File: src/rtl/clock_pkg.sv
// rtl/clock_pkg.sv - shared state and field encodings for the clock-calendar set controller
package clock_pkg;

    typedef enum logic [2:0] {
        RUN       = 3'd0,
        SET_HOUR  = 3'd1,
        SET_MIN   = 3'd2,
        SET_DAY   = 3'd3,
        SET_MONTH = 3'd4,
        SET_YEAR  = 3'd5
    } state_t;

    localparam logic [4:0] FLD_NONE  = 5'b00000;
    localparam logic [4:0] FLD_HOUR  = 5'b00001;
    localparam logic [4:0] FLD_MIN   = 5'b00010;
    localparam logic [4:0] FLD_DAY   = 5'b00100;
    localparam logic [4:0] FLD_MONTH = 5'b01000;
    localparam logic [4:0] FLD_YEAR  = 5'b10000;

    function automatic logic [4:0] field_of(input state_t s);
        case (s)
            SET_HOUR:  return FLD_HOUR;
            SET_MIN:   return FLD_MIN;
            SET_DAY:   return FLD_DAY;
            SET_MONTH: return FLD_MONTH;
            SET_YEAR:  return FLD_YEAR;
            default:   return FLD_NONE;
        endcase
    endfunction

    function automatic state_t next_state_of(input state_t s);
        case (s)
            RUN:       return SET_HOUR;
            SET_HOUR:  return SET_MIN;
            SET_MIN:   return SET_DAY;
            SET_DAY:   return SET_MONTH;
            SET_MONTH: return SET_YEAR;
            default:   return RUN;
        endcase
    endfunction

endpackage

File: src/rtl/btn_repeat.sv
// rtl/btn_repeat.sv - button edge detect with hold-then-repeat strobe generation
module btn_repeat #(
    parameter int HOLD_CYC   = 25_000_000,
    parameter int REPEAT_CYC = 5_000_000
) (
    input  logic clk,
    input  logic rst_n,
    input  logic level,
    input  logic en,
    input  logic clr,
    output logic level_r,
    output logic press,
    output logic strobe
);

    localparam int MAX_CYC = (HOLD_CYC > REPEAT_CYC) ? HOLD_CYC : REPEAT_CYC;
    localparam int CW      = $clog2(MAX_CYC + 1);
    localparam logic [CW-1:0] HOLD_LAST = CW'(HOLD_CYC - 1);
    // Reloading below HOLD_LAST makes every later fire land REPEAT_CYC cycles apart.
    localparam logic [CW-1:0] RELOAD    = (HOLD_CYC >= REPEAT_CYC) ? CW'(HOLD_CYC - REPEAT_CYC) : '0;

    logic          level_p;
    logic [CW-1:0] cnt;
    logic          active;
    logic          fire;

    assign press  = level_r & ~level_p;
    assign active = en & ~clr & level_r;
    assign fire   = active & (press | (cnt == HOLD_LAST));

    always_ff @(posedge clk or negedge rst_n) begin
        if (!rst_n) begin
            level_r <= 1'b0;
            level_p <= 1'b0;
            cnt     <= '0;
            strobe  <= 1'b0;
        end else begin
            level_r <= level;
            level_p <= level_r;
            strobe  <= fire;
            if (!active)
                cnt <= '0;
            else if (press)
                cnt <= CW'(1);
            else if (cnt == HOLD_LAST)
                cnt <= RELOAD;
            else if (cnt < HOLD_LAST)
                cnt <= cnt + 1'b1;
        end
    end

endmodule

File: src/rtl/set_mode_ctrl.sv
// rtl/set_mode_ctrl.sv - time/date set-mode sequencer with auto-repeat, blink and day clamp
module set_mode_ctrl #(
    parameter int HOLD_CYC   = 25_000_000,
    parameter int REPEAT_CYC = 5_000_000,
    parameter int BLINK_CYC  = 12_500_000,
    parameter int TIMEOUT_S  = 30
) (
    input  logic       clk,
    input  logic       rst_n,
    input  logic       tick_1hz,
    input  logic       btn_mode,
    input  logic       btn_up,
    input  logic       btn_down,
    input  logic [5:0] dim,
    input  logic [4:0] day_value,
    output logic [4:0] inc_manual,
    output logic [4:0] dec_manual,
    output logic       auto_en,
    output logic       sec_clr,
    output logic [4:0] field_sel,
    output logic       blink,
    output logic       day_load,
    output logic [4:0] day_load_val
);

    import clock_pkg::*;

    localparam int BW = $clog2(BLINK_CYC + 1);
    localparam int TW = $clog2(TIMEOUT_S + 1);

    state_t        state;
    state_t        state_nxt;
    logic          mode_r, mode_p, mode_press;
    logic          up_r, up_press, up_strobe;
    logic          dn_r, dn_press, dn_strobe;
    logic          in_set, any_press, time_up, blink_restart;
    logic [TW-1:0] to_cnt;
    logic [BW-1:0] blink_cnt;
    logic          blink_r;
    logic [1:0]    load_hold;

    assign mode_press = mode_r & ~mode_p;
    assign in_set     = (state != RUN);
    assign any_press  = mode_press | up_press | dn_press;
    assign time_up    = in_set & ~any_press & tick_1hz & (to_cnt == TW'(TIMEOUT_S - 1));

    // Holding both buttons, or a mode press, parks both repeat counters at zero.
    btn_repeat #(.HOLD_CYC(HOLD_CYC), .REPEAT_CYC(REPEAT_CYC)) u_up (
        .clk(clk), .rst_n(rst_n), .level(btn_up), .en(in_set), .clr(dn_r | mode_press),
        .level_r(up_r), .press(up_press), .strobe(up_strobe)
    );

    btn_repeat #(.HOLD_CYC(HOLD_CYC), .REPEAT_CYC(REPEAT_CYC)) u_dn (
        .clk(clk), .rst_n(rst_n), .level(btn_down), .en(in_set), .clr(up_r | mode_press),
        .level_r(dn_r), .press(dn_press), .strobe(dn_strobe)
    );

    always_comb begin
        state_nxt = state;
        if (mode_press)
            state_nxt = next_state_of(state);
        else if (time_up)
            state_nxt = RUN;
    end

    assign blink_restart = (state_nxt != state) | up_strobe | dn_strobe | ~in_set;

    always_ff @(posedge clk or negedge rst_n) begin
        if (!rst_n) begin
            mode_r    <= 1'b0;
            mode_p    <= 1'b0;
            state     <= RUN;
            sec_clr   <= 1'b0;
            to_cnt    <= '0;
            blink_cnt <= '0;
            blink_r   <= 1'b0;
        end else begin
            mode_r  <= btn_mode;
            mode_p  <= mode_r;
            state   <= state_nxt;
            sec_clr <= (state == SET_MIN) && (state_nxt != SET_MIN);
            if (!in_set || any_press)
                to_cnt <= '0;
            else if (tick_1hz && to_cnt < TW'(TIMEOUT_S))
                to_cnt <= to_cnt + 1'b1;
            if (blink_restart) begin
                blink_cnt <= '0;
                blink_r   <= 1'b0;
            end else if (blink_cnt == BW'(BLINK_CYC - 1)) begin
                blink_cnt <= '0;
                blink_r   <= ~blink_r;
            end else begin
                blink_cnt <= blink_cnt + 1'b1;
            end
        end
    end

    // After a load request the day counter needs two cycles before day_value is trusted again.
    always_ff @(posedge clk or negedge rst_n) begin
        if (!rst_n) begin
            day_load  <= 1'b0;
            load_hold <= '0;
        end else begin
            day_load <= 1'b0;
            if (load_hold != 2'd0) begin
                load_hold <= load_hold - 1'b1;
            end else if ({1'b0, day_value} > dim) begin
                day_load  <= 1'b1;
                load_hold <= 2'd2;
            end
        end
    end

    assign field_sel    = field_of(state);
    assign auto_en      = ~in_set;
    assign blink        = blink_r & in_set;
    assign inc_manual   = up_strobe ? field_sel : 5'b00000;
    assign dec_manual   = dn_strobe ? field_sel : 5'b00000;
    assign day_load_val = dim[4:0];

endmodule
File: config.mk
export PLATFORM = asap7
export DESIGN_NAME = set_mode_ctrl
export DESIGN_NICKNAME = d
export VERILOG_FILES = /design/src/rtl/clock_pkg.sv /design/src/rtl/btn_repeat.sv /design/src/rtl/set_mode_ctrl.sv
export SDC_FILE = /design/constraint.sdc
export NUM_CORES = 1
export LEC_CHECK = 0
export BUFFER_PORTS_ARGS = -buffer_cell BUFx2_ASAP7_75t_R
export CAP_MARGIN = 20
export CORE_UTILIZATION = 47
export CORNER = TC
export CTS_CLUSTER_DIAMETER = 50
export CTS_CLUSTER_SIZE = 10
export DETAILED_ROUTE_END_ITERATION = 10
export GPL_ROUTABILITY_DRIVEN = 0
export PLACE_DENSITY = 0.75
export SETUP_SLACK_MARGIN = 30.0
export SYNTH_ARGS = -nofsm -noshare
export SYNTH_HDL_FRONTEND = slang
export SYNTH_SLANG_ARGS = --single-unit
File: constraint.sdc
# times in ps, capacitances in fF
create_clock -name clk -period 570 [get_ports clk]
set_input_delay 57 -clock clk [delete_from_list [all_inputs] [get_ports clk]]
set_output_delay 57 -clock clk [all_outputs]
set_load 1 [all_outputs]
# ---- Word level (Yosys, flattened, before mapping)
# Index checks and enable logic that the tools add are counted.
dict set report word_totals {
  reg_bits 95
  input_bits 17
  output_inout_bits 24
  wordCells 103
}
dict set report op_classes {
  addsub 5
  magnitude_cmp 4
  n_eq_ne 13
  mux 24
  bitwise_logic 30
  reduce_logical 10
}
# operator n
set op_table {}
lappend op_table {{$mux W25} 8}
lappend op_table {{$add A25 B1 Y25 const B} 2}
lappend op_table {{$eq A25 B25 Y1 const B} 2}
lappend op_table {{$lt A25 B25 Y1 const B} 2}
lappend op_table {{$mux W24} 2}
lappend op_table {{$pmux W5 S5} 1}
lappend op_table {{$add A24 B1 Y24 const B} 1}
lappend op_table {{$eq A24 B24 Y1 const B} 1}
lappend op_table {{$mux W5} 4}
lappend op_table {{$pmux W3 S5} 1}
lappend op_table {{$and A1 B1 Y1} 13}
lappend op_table {{$or A1 B1 Y1} 9}
lappend op_table {{$not A1 Y1} 8}
lappend op_table {{$reduce_bool A2 Y1} 4}
lappend op_table {{$eq A3 B2 Y1 const B} 2}
lappend op_table {{$eq A3 B3 Y1 const B} 2}
lappend op_table {{$gt A5 B6 Y1} 1}
lappend op_table {{$mux W3} 2}
lappend op_table {{$add A5 B1 Y5 const B} 1}
lappend op_table {{$eq A5 B5 Y1 const B} 1}
lappend op_table {{$lt A5 B5 Y1 const B} 1}
lappend op_table {{$mux W1} 4}
lappend op_table {{$mux W2} 2}
lappend op_table {{$ne A4 B3 Y1 const B} 1}
lappend op_table {{10 further kinds} 11}

# ---- Depth between registers and ports, before layout
# Gate-level depths: netlist of the first run.
dict set report depth {
  depth_word 15
  mapped_depth 9
  ltp_nobuf 7
}

# ---- Cells and area by module
# Synthesis of the first run repeated with hierarchy kept, for this count alone.
dict set report unflattened {
  cells_unflattened 570
  area_unflattened_um2 82.464
}
# mod n_inst cells_per_inst area_per_inst_um2 seq_area_each_um2
set modules_own_cells {}
lappend modules_own_cells {btn_repeat 2 170 24.830 10.614}
lappend modules_own_cells {set_mode_ctrl 1 230 32.805 14.784}

# ---- Worst setup path before layout of the first run
# No wires, ideal clock.
dict set report synth_timing {
  kind {reg2reg}
  from {register u_up.cnt[0]}
  to {register u_up.cnt[19]}
  setup_ps 25.5
  arrival_time_ps 355.3
  setup_slack_ps 189.1
  path_stages_with_launch 9
  path_buffers 2
  synth_period_minus_slack_ps 380.9
  path_cell_list {DFFASRHQNx1 > OR5x1 > BUFx3 > OR5x1 > OR3x1 > AO31x2 > BUFx6f > OR3x1 > AOI21x1}
}
dict set report synth_between {
  elab_chain_len 5
  elab_cells_between_ends 8
}
# element line
set synth_rtl {}
lappend synth_rtl {{start, declared} btn_repeat.sv:23} ;# logic [CW-1:0] cnt;
lappend synth_rtl {{start signal, assigned} btn_repeat.sv:48} ;# cnt <= cnt + 1'b1;
lappend synth_rtl {{$add A25 B1 Y25} btn_repeat.sv:48}
lappend synth_rtl {{$mux W25} btn_repeat.sv:47} ;# else if (cnt < HOLD_LAST)
lappend synth_rtl {{$mux W25} btn_repeat.sv:45} ;# else if (cnt == HOLD_LAST)
lappend synth_rtl {{$mux W25} btn_repeat.sv:43} ;# else if (press)
lappend synth_rtl {{$mux W25} btn_repeat.sv:41} ;# if (!active)
# Several ways; a longest one is shown, not always the timed one. The select of a mux whose other input is x is not followed.
# A chain may end at the register's enable or synchronous reset.

# ---- Final worst setup path of the first run
dict set report layout_timing {
  from {register u_dn.cnt[16]}
  to {register u_dn.cnt[5]}
}
dict set report layout_between {
  elab_chain_len 4
  elab_cells_between_ends 6
}
# element line
set layout_rtl {}
lappend layout_rtl {{start, declared} btn_repeat.sv:23}
lappend layout_rtl {{start signal, assigned} btn_repeat.sv:48}
lappend layout_rtl {{branches (longest 4 deep; another with $lt A25 B25 Y1)} -}
# Parallel ways; which one is timed is not known.

==> results of run 1 <==
==> power groups by stage <==
stage | registers (mW) | clock network (mW) | logic (mW)
finish | 0.141 | 0.113 | 0.0847
global route | 0.141 | 0.121 | 0.0894
CTS | 0.141 | 0.115 | 0.0846
detailed placement | 0.145 | 0 | 0.0840
global placement | 0.144 | 0 | 0.0831
floorplan | 0.142 | 0 | 0.0688
==> registers in the layout, indices dropped and copies added, names as in the netlist <==
name	flops
u_up.level_r	1
sec_clr	1
u_dn.cnt	25
blink_r	1
state	3
u_up.strobe	1
mode_p	1
to_cnt	5
u_up.cnt	25
mode_r	1
u_dn.level_p	1
blink_cnt	24
day_load	1
load_hold	2
u_dn.strobe	1
u_dn.level_r	1
u_up.level_p	1
==> worst paths after layout <==
check | startpoint | to | slack [ps] | depth (start not counted)
worst min-delay path | rst_n | blink_cnt[2] | 9 | 1
max in group asynchronous | rst_n | u_up.cnt[11] | 411 | 2
worst max-delay path | u_dn.cnt[16] | u_dn.cnt[5] | 170 | 6
min in group clk | btn_up | u_up.level_r | 20 | 3
worst min register to register | to_cnt[4] | to_cnt[4] | 57 | 1
worst max register to register | u_dn.cnt[16] | u_dn.cnt[5] | 170 | 6
==> layer usage <==
metal / routed length, um / vias up
M4: 122 / 23
M5: 28 / 0
M3: 614 / 293
M7: 0 / -
M6: 0 / 0
M2: 514 / 2913
M1: - / 1929
==> cells by family after synthesis <==
group                      share of synthesized area
and+or+nand+nor                                0.284
AOI/OAI and AO/OA                              0.138
other                                       0.000573
DFF                                            0.471
xor gates and xnor gates                      0.0567
buffers and inverters                         0.0458
adders and majority gates                    0.00344
==> per-stage QoR <==
| stage | std cells | utilization |
|---|---|---|
| after floorplan | 598 | - |
| after global placement | 707 | 0.535 |
| after detailed placement | 707 | 0.535 |
| after CTS | 726 | 0.547 |
| after global routing | 729 | 0.549 |
| final | 729 | 0.549 |
==> cell type report <==
| type | instances | area [sq um] |
|---|---|---|
| Fill cell | 798 | 71.1 |
| Multi-Input combinational cell | 346 | 36.8 |
| Sequential cell | 95 | 36.0 |
| Tie cell | 95 | 4.16 |
| Timing Repair Buffer | 47 | 3.46 |
| Tap cell | 92 | 2.68 |
| Inverter | 38 | 1.66 |
| Clock buffer | 11 | 1.20 |
| Clock inverter | 5 | 0.496 |
==> cells in the final DEF, fill, tap and decap left out, drive strengths merged, types with 18 or more instances in the layout <==
master / netlist / layout
AND3: 46 / 46
TIEHI: 1 / 95
INV: 38 / 43
OR4: 25 / 25
OAI21: 28 / 28
AND2: 28 / 28
XOR2: 23 / 23
OR2: 18 / 18
DFFASRHQN: 95 / 95
BUF: 24 / 58
OR3: 51 / 51
NAND2: 27 / 27
==> metrics.txt, run 1 <==
Die Span X=~15 um; routed len/inst=approximately 1.8 um; worst vdd ir=about 1200 uV; ranking of synthesized cells by area=DFFASRHQNx1 47%, OR3x1 5.8%, AND3x1 5.3%; CP bufs+invs=0; M2 usage=0.179; Starting DRT DRC Count=159; Post-Syn Area=between 70 and 80 sq um; NetSw=0.133 mW; DPL Wire Length=917 um; total grt overflow=0; H-Tree Level Count=3; maxcap violations=0; via count=around 5200; CTS tree=done; Yosys warnings=1; Syn Inst Count=~500; Synth top cells by count=95 x DFFASRHQNx1, 51 x OR3x1, 46 x AND3x1, 38 x INVx1; Setup CP Type=flip-flop to flip-flop; RSZ-0062 raised after global routing=false; clk_skew=5.34 ps; routed vias/inst=7.08; Core Region=roughly 160 sq um; pins over their slew limit=0; Starting Density=0.485; CP max FO=26; post-route setup slack=between 150 and 200 ps; PD cells=3910 mW/mm^2; # rows=between 40 and 50; Post-layout nets=~650; Slew HR=0.354; global-route M3 utilization=0.139; Seq cells post-synth=95; number of global-route vias before repair=about 4600; crit start category=flip-flop; period utilisation layout=0.703; Die Ht=about 15 um; Synth-to-Final Area Change=13.2%; Boundary Pins=around 40; Antenna Nets Post-Route=0; Final Hold Vio Count=0; Req. time, crit path=roughly 620 ps; pre-CTS setup slack=about 170 ps; Clock Power Share=0.334; GRT busiest layer=M2; M4 Use GR=0.0217; CP Data Arrival Time=about 450 ps; # DRC=0; Synth cell types=34; fin area=between 80 and 90 sq um; Final min period=about 400 ps; Avg Synthesized Cell Area=~0.15 sq um; Clock Sinks=between 90 and 100; worst slew pin tran=slightly above 200 ps; Placed Area=84.4 sq um; cell family with most CP delay=compound AO/OA/AOI/OAI gates; internal power=roughly 0.20 mW; HP Class=input port to async pin; Num CTS Buffers=9; final setup fails=0; WHS=roughly 9 ps; area share of the largest cell type after synthesis=0.471; Worst-Skew Late Latency=just under 70 ps; fmax=approximately 2500 MHz; Synth Flop Type=DFFASRHQNx1; Critical Path Slowest Stage Cell=OAI21x1; CTS max path bufs=2; First-pass DRT Iterations=3; I/O Buffers=40; Cell Chain, Critical Path=OR5x1, OR4x1, OAI21x1, AOI211x1, XNOR2x2, AND2x2; Post-CTS Resized=0; most frequent cell after synthesis=DFFASRHQNx1; setup TNS=0 ps; register share of total power=0.416; first-pass GRT wire length=between 2 and 2.5 mm; die area=between 200 and 250 sq um; total power=around 0.34 mW; Post-Route WL=around 1.3 mm; cts hold-fix bufs=3; Lkg Pwr=58.5 nW; # diodes=0; GRT Util Overall=0.0742; max incr delay on CP=between 90 and 100 ps; Comb power frac=0.250; switching part of the total=0.394; cell taking the most area after synthesis=DFFASRHQNx1; share of layout cells above drive strength 1=0.276; largest net degree at the start of global routing=56; CTS root buffer=BUFx4; Async S/R FF share, synth=1.00; CP endpoint kind=flip-flop; status=complete, no violations; post-synthesis sequential area ratio=0.471; Setup Fix Bufs, Post-CTS=0; clk slew on worst S/H paths=a little over 30 ps
Power figures use the tool's default switching activity.
==> inputs of run 2 (changes only) <==
Settings changed: ABC_AREA set to 1, PLACE_DENSITY 0.75 to 0.77.
Clock period 570 ps to 333 ps, I/O delays scaled along.
==> run 2 against run 1 <==
  * Die area grew 24%
  * Cell count grew 55%
  * Sequential share of layout area shrank 12 points
  * Fmax grew 32%
  * Clock skew grew 0.31 ps
  * Flip-flop and latch count is the same
  * Synthesized area grew 29%
  * Clock power grew 63%
  * Largest power group is now combinational cells
  * Highest routed layer unchanged
==> metrics.txt, run 2 <==
Post-Syn Area=between 90 and 100 sq um; Num CTS Buffers=9; CTS root buffer=BUFx4; CTS tree=done; Worst-Skew Late Latency=around 69 ps; Antenna Nets Post-Route=0; CTS max path bufs=2; most common cell after layout, fill and taps aside=NOR2x1; Starting DRT DRC Count=~140; period utilisation layout=0.912; Die Ht=around 16 um; worst slew pin tran=about 150 ps; status=complete, no violations; Post-layout nets=a little over 1000; Async S/R FF share, synth=1.00; I/O Buffers=40; area share of the largest cell type after synthesis=0.367; Synth cell types=40; total grt overflow=0; Util after Layout=0.596; DR WL M4=roughly 160 um; Final Hold Vio Count=0; clk slew on worst S/H paths=about 30 ps; switching part of the total=0.432; DPL Wire Length=~1.3 mm; die area=271 sq um; via count=~7300; CP Data Arrival Time=353 ps; crit start category=flip-flop; Avg Synthesized Cell Area=between 0.1 and 0.15 sq um; register share of total power=0.307; # DRC=0; r2r setup slk=between 20 and 30 ps; Comb power frac=0.451; setup TNS=0 ps; Lkg Pwr=103 nW; M3 WL=approximately 1000 um; routed vias/inst=~6.4; worst vdd ir=around 3500 uV; PD cells=between 6000 and 7000 mW/mm^2; Final min period=roughly 300 ps; Die Span X=approximately 16 um; Setup CP Type=flip-flop to flip-flop; routed len/inst=1.66 um; pins over their slew limit=0; most frequent cells in the layout=131 x NOR2x1, 108 x BUFx3, 97 x INVx1; # rows=between 50 and 60; post-route setup slack=29.2 ps; fin area=roughly 120 sq um; Starting Density=0.476; Synth top cells by count=137 x NOR2x1, 102 x INVx1, 95 x DFFASRHQNx1, 79 x NAND2x1, 59 x OAI21x1; ranking of synthesized cells by area=DFFASRHQNx1 37%, NOR2x1 12%, NAND2x1 7.0%; Multi-input gate area=approximately 57 sq um; Finished Layout Cells=between 1000 and 1500; largest registers=u_dn.cnt x25, u_up.cnt x25, blink_cnt x24; first-pass GRT wire length=between 3 and 4 mm; H-Tree Level Count=3; fmax=roughly 3300 MHz; Filler cells=1050; WHS=10.4 ps; share of layout cells above drive strength 1=0.320; sequential cell area=around 36 sq um; NetSw=between 0.3 and 0.4 mW; number of global-route vias before repair=6506; maxcap violations=0; Core Region=around 210 sq um; Clock Power Share=0.242; Synth Flop Type=DFFASRHQNx1; post-synthesis sequential area ratio=0.367; pre-CTS setup slack=6.33 ps; First-pass DRT Iterations=3; Req. time, crit path=approximately 380 ps; internal power=around 0.43 mW; most frequent cell after synthesis=NOR2x1; cell taking the most area after synthesis=DFFASRHQNx1; largest net degree at the start of global routing=39; Seq cells post-synth=95; HP Class=input port to flip-flop; total power=0.762 mW; Slew HR=0.516; CP endpoint kind=flip-flop; Clock Sinks=95; # diodes=0; CP max FO=5; Yosys warnings=1; RSZ-0062 raised after global routing=true; Syn Inst Count=between 700 and 800; Boundary Pins=41; M2 Wirelength=approximately 700 um; Cells after DPL=1021; Placed Area=around 110 sq um; clk_skew=5.65 ps; Synth-to-Final Area Change=25.1%; Post-Route WL=about 1.9 mm; GRT Util Overall=0.0853; final setup fails=0
[run 2: final cells by class]
| type | count | area share |
|---|---|---|
| clock buffer | 10 | 0.00807 |
| clock inverter | 6 | 0.00451 |
| inverter | 109 | 0.0409 |
| multi-input combinational | 532 | 0.466 |
| sequential | 95 | 0.293 |
| tap | 106 | 0.0252 |
| tie | 95 | 0.0338 |
| timing repair buffer | 178 | 0.128 |
[run 2: kinds of logic after synthesis]
logic type      share of synthesized area
simple gates                        0.357
compound gates                      0.162
buf+inv                            0.0699
flops                               0.367
xor+xnor                           0.0441
other cells                      0.000445
[run 2: power groups by stage]
stage               clock network (mW)  logic [mW]  registers [mW]
floorplan                            0       0.200           0.244
detailed placement                   0       0.247           0.245
global route                     0.197       0.358           0.235
CTS                              0.188       0.285           0.234
finish                           0.184       0.344           0.234
global placement                     0       0.246           0.245
[run 2: final timing paths]
path,to,cells past startpoint,from
setup / recovery,u_up.cnt[16],10,u_up.cnt[0]
hold / removal,day_load,5,dim[4]
setup reg to reg,u_up.cnt[16],10,u_up.cnt[0]
hold reg to reg,mode_p,1,mode_r
max in group asynchronous,blink_cnt[1],4,rst_n
min in group asynchronous,u_up.cnt[0],4,rst_n
[run 2: timing repair]
action | in CTS | in global routing
setup buffers | 40 | 33
gates cloned | 2 | 4
setup endpoints to repair | 75 | 67
resized for setup | 12 | 26
endpoints found under the hold margin | 40 | 0
hold buffers | 15 | 0
pin swaps | 12 | 39
[run 2: per-layer routing]
metal | GRT usage | part of all wire | up-vias
M5 | 0.0179 | 0.014 | 0
M4 | 0.0230 | 0.085 | 25
M1 | - | - | 2855
M6 | 0 | 0 | 0
M3 | 0.180 | 0.53 | 317
M2 | 0.195 | 0.37 | 4086
M7 | 0 | 0 | -
[run 2: worst max-delay path: stages (launching register included)]
cell and delay, ps:
DFFASRHQNx1 73, NOR2x2 27, NAND2x2 27, NOR2x2 20, AND2x2 26, AOI21x1 16
NAND2x1 16, BUFx3 23, OAI21x1 24, NAND2x1 16, AOI21x1 14
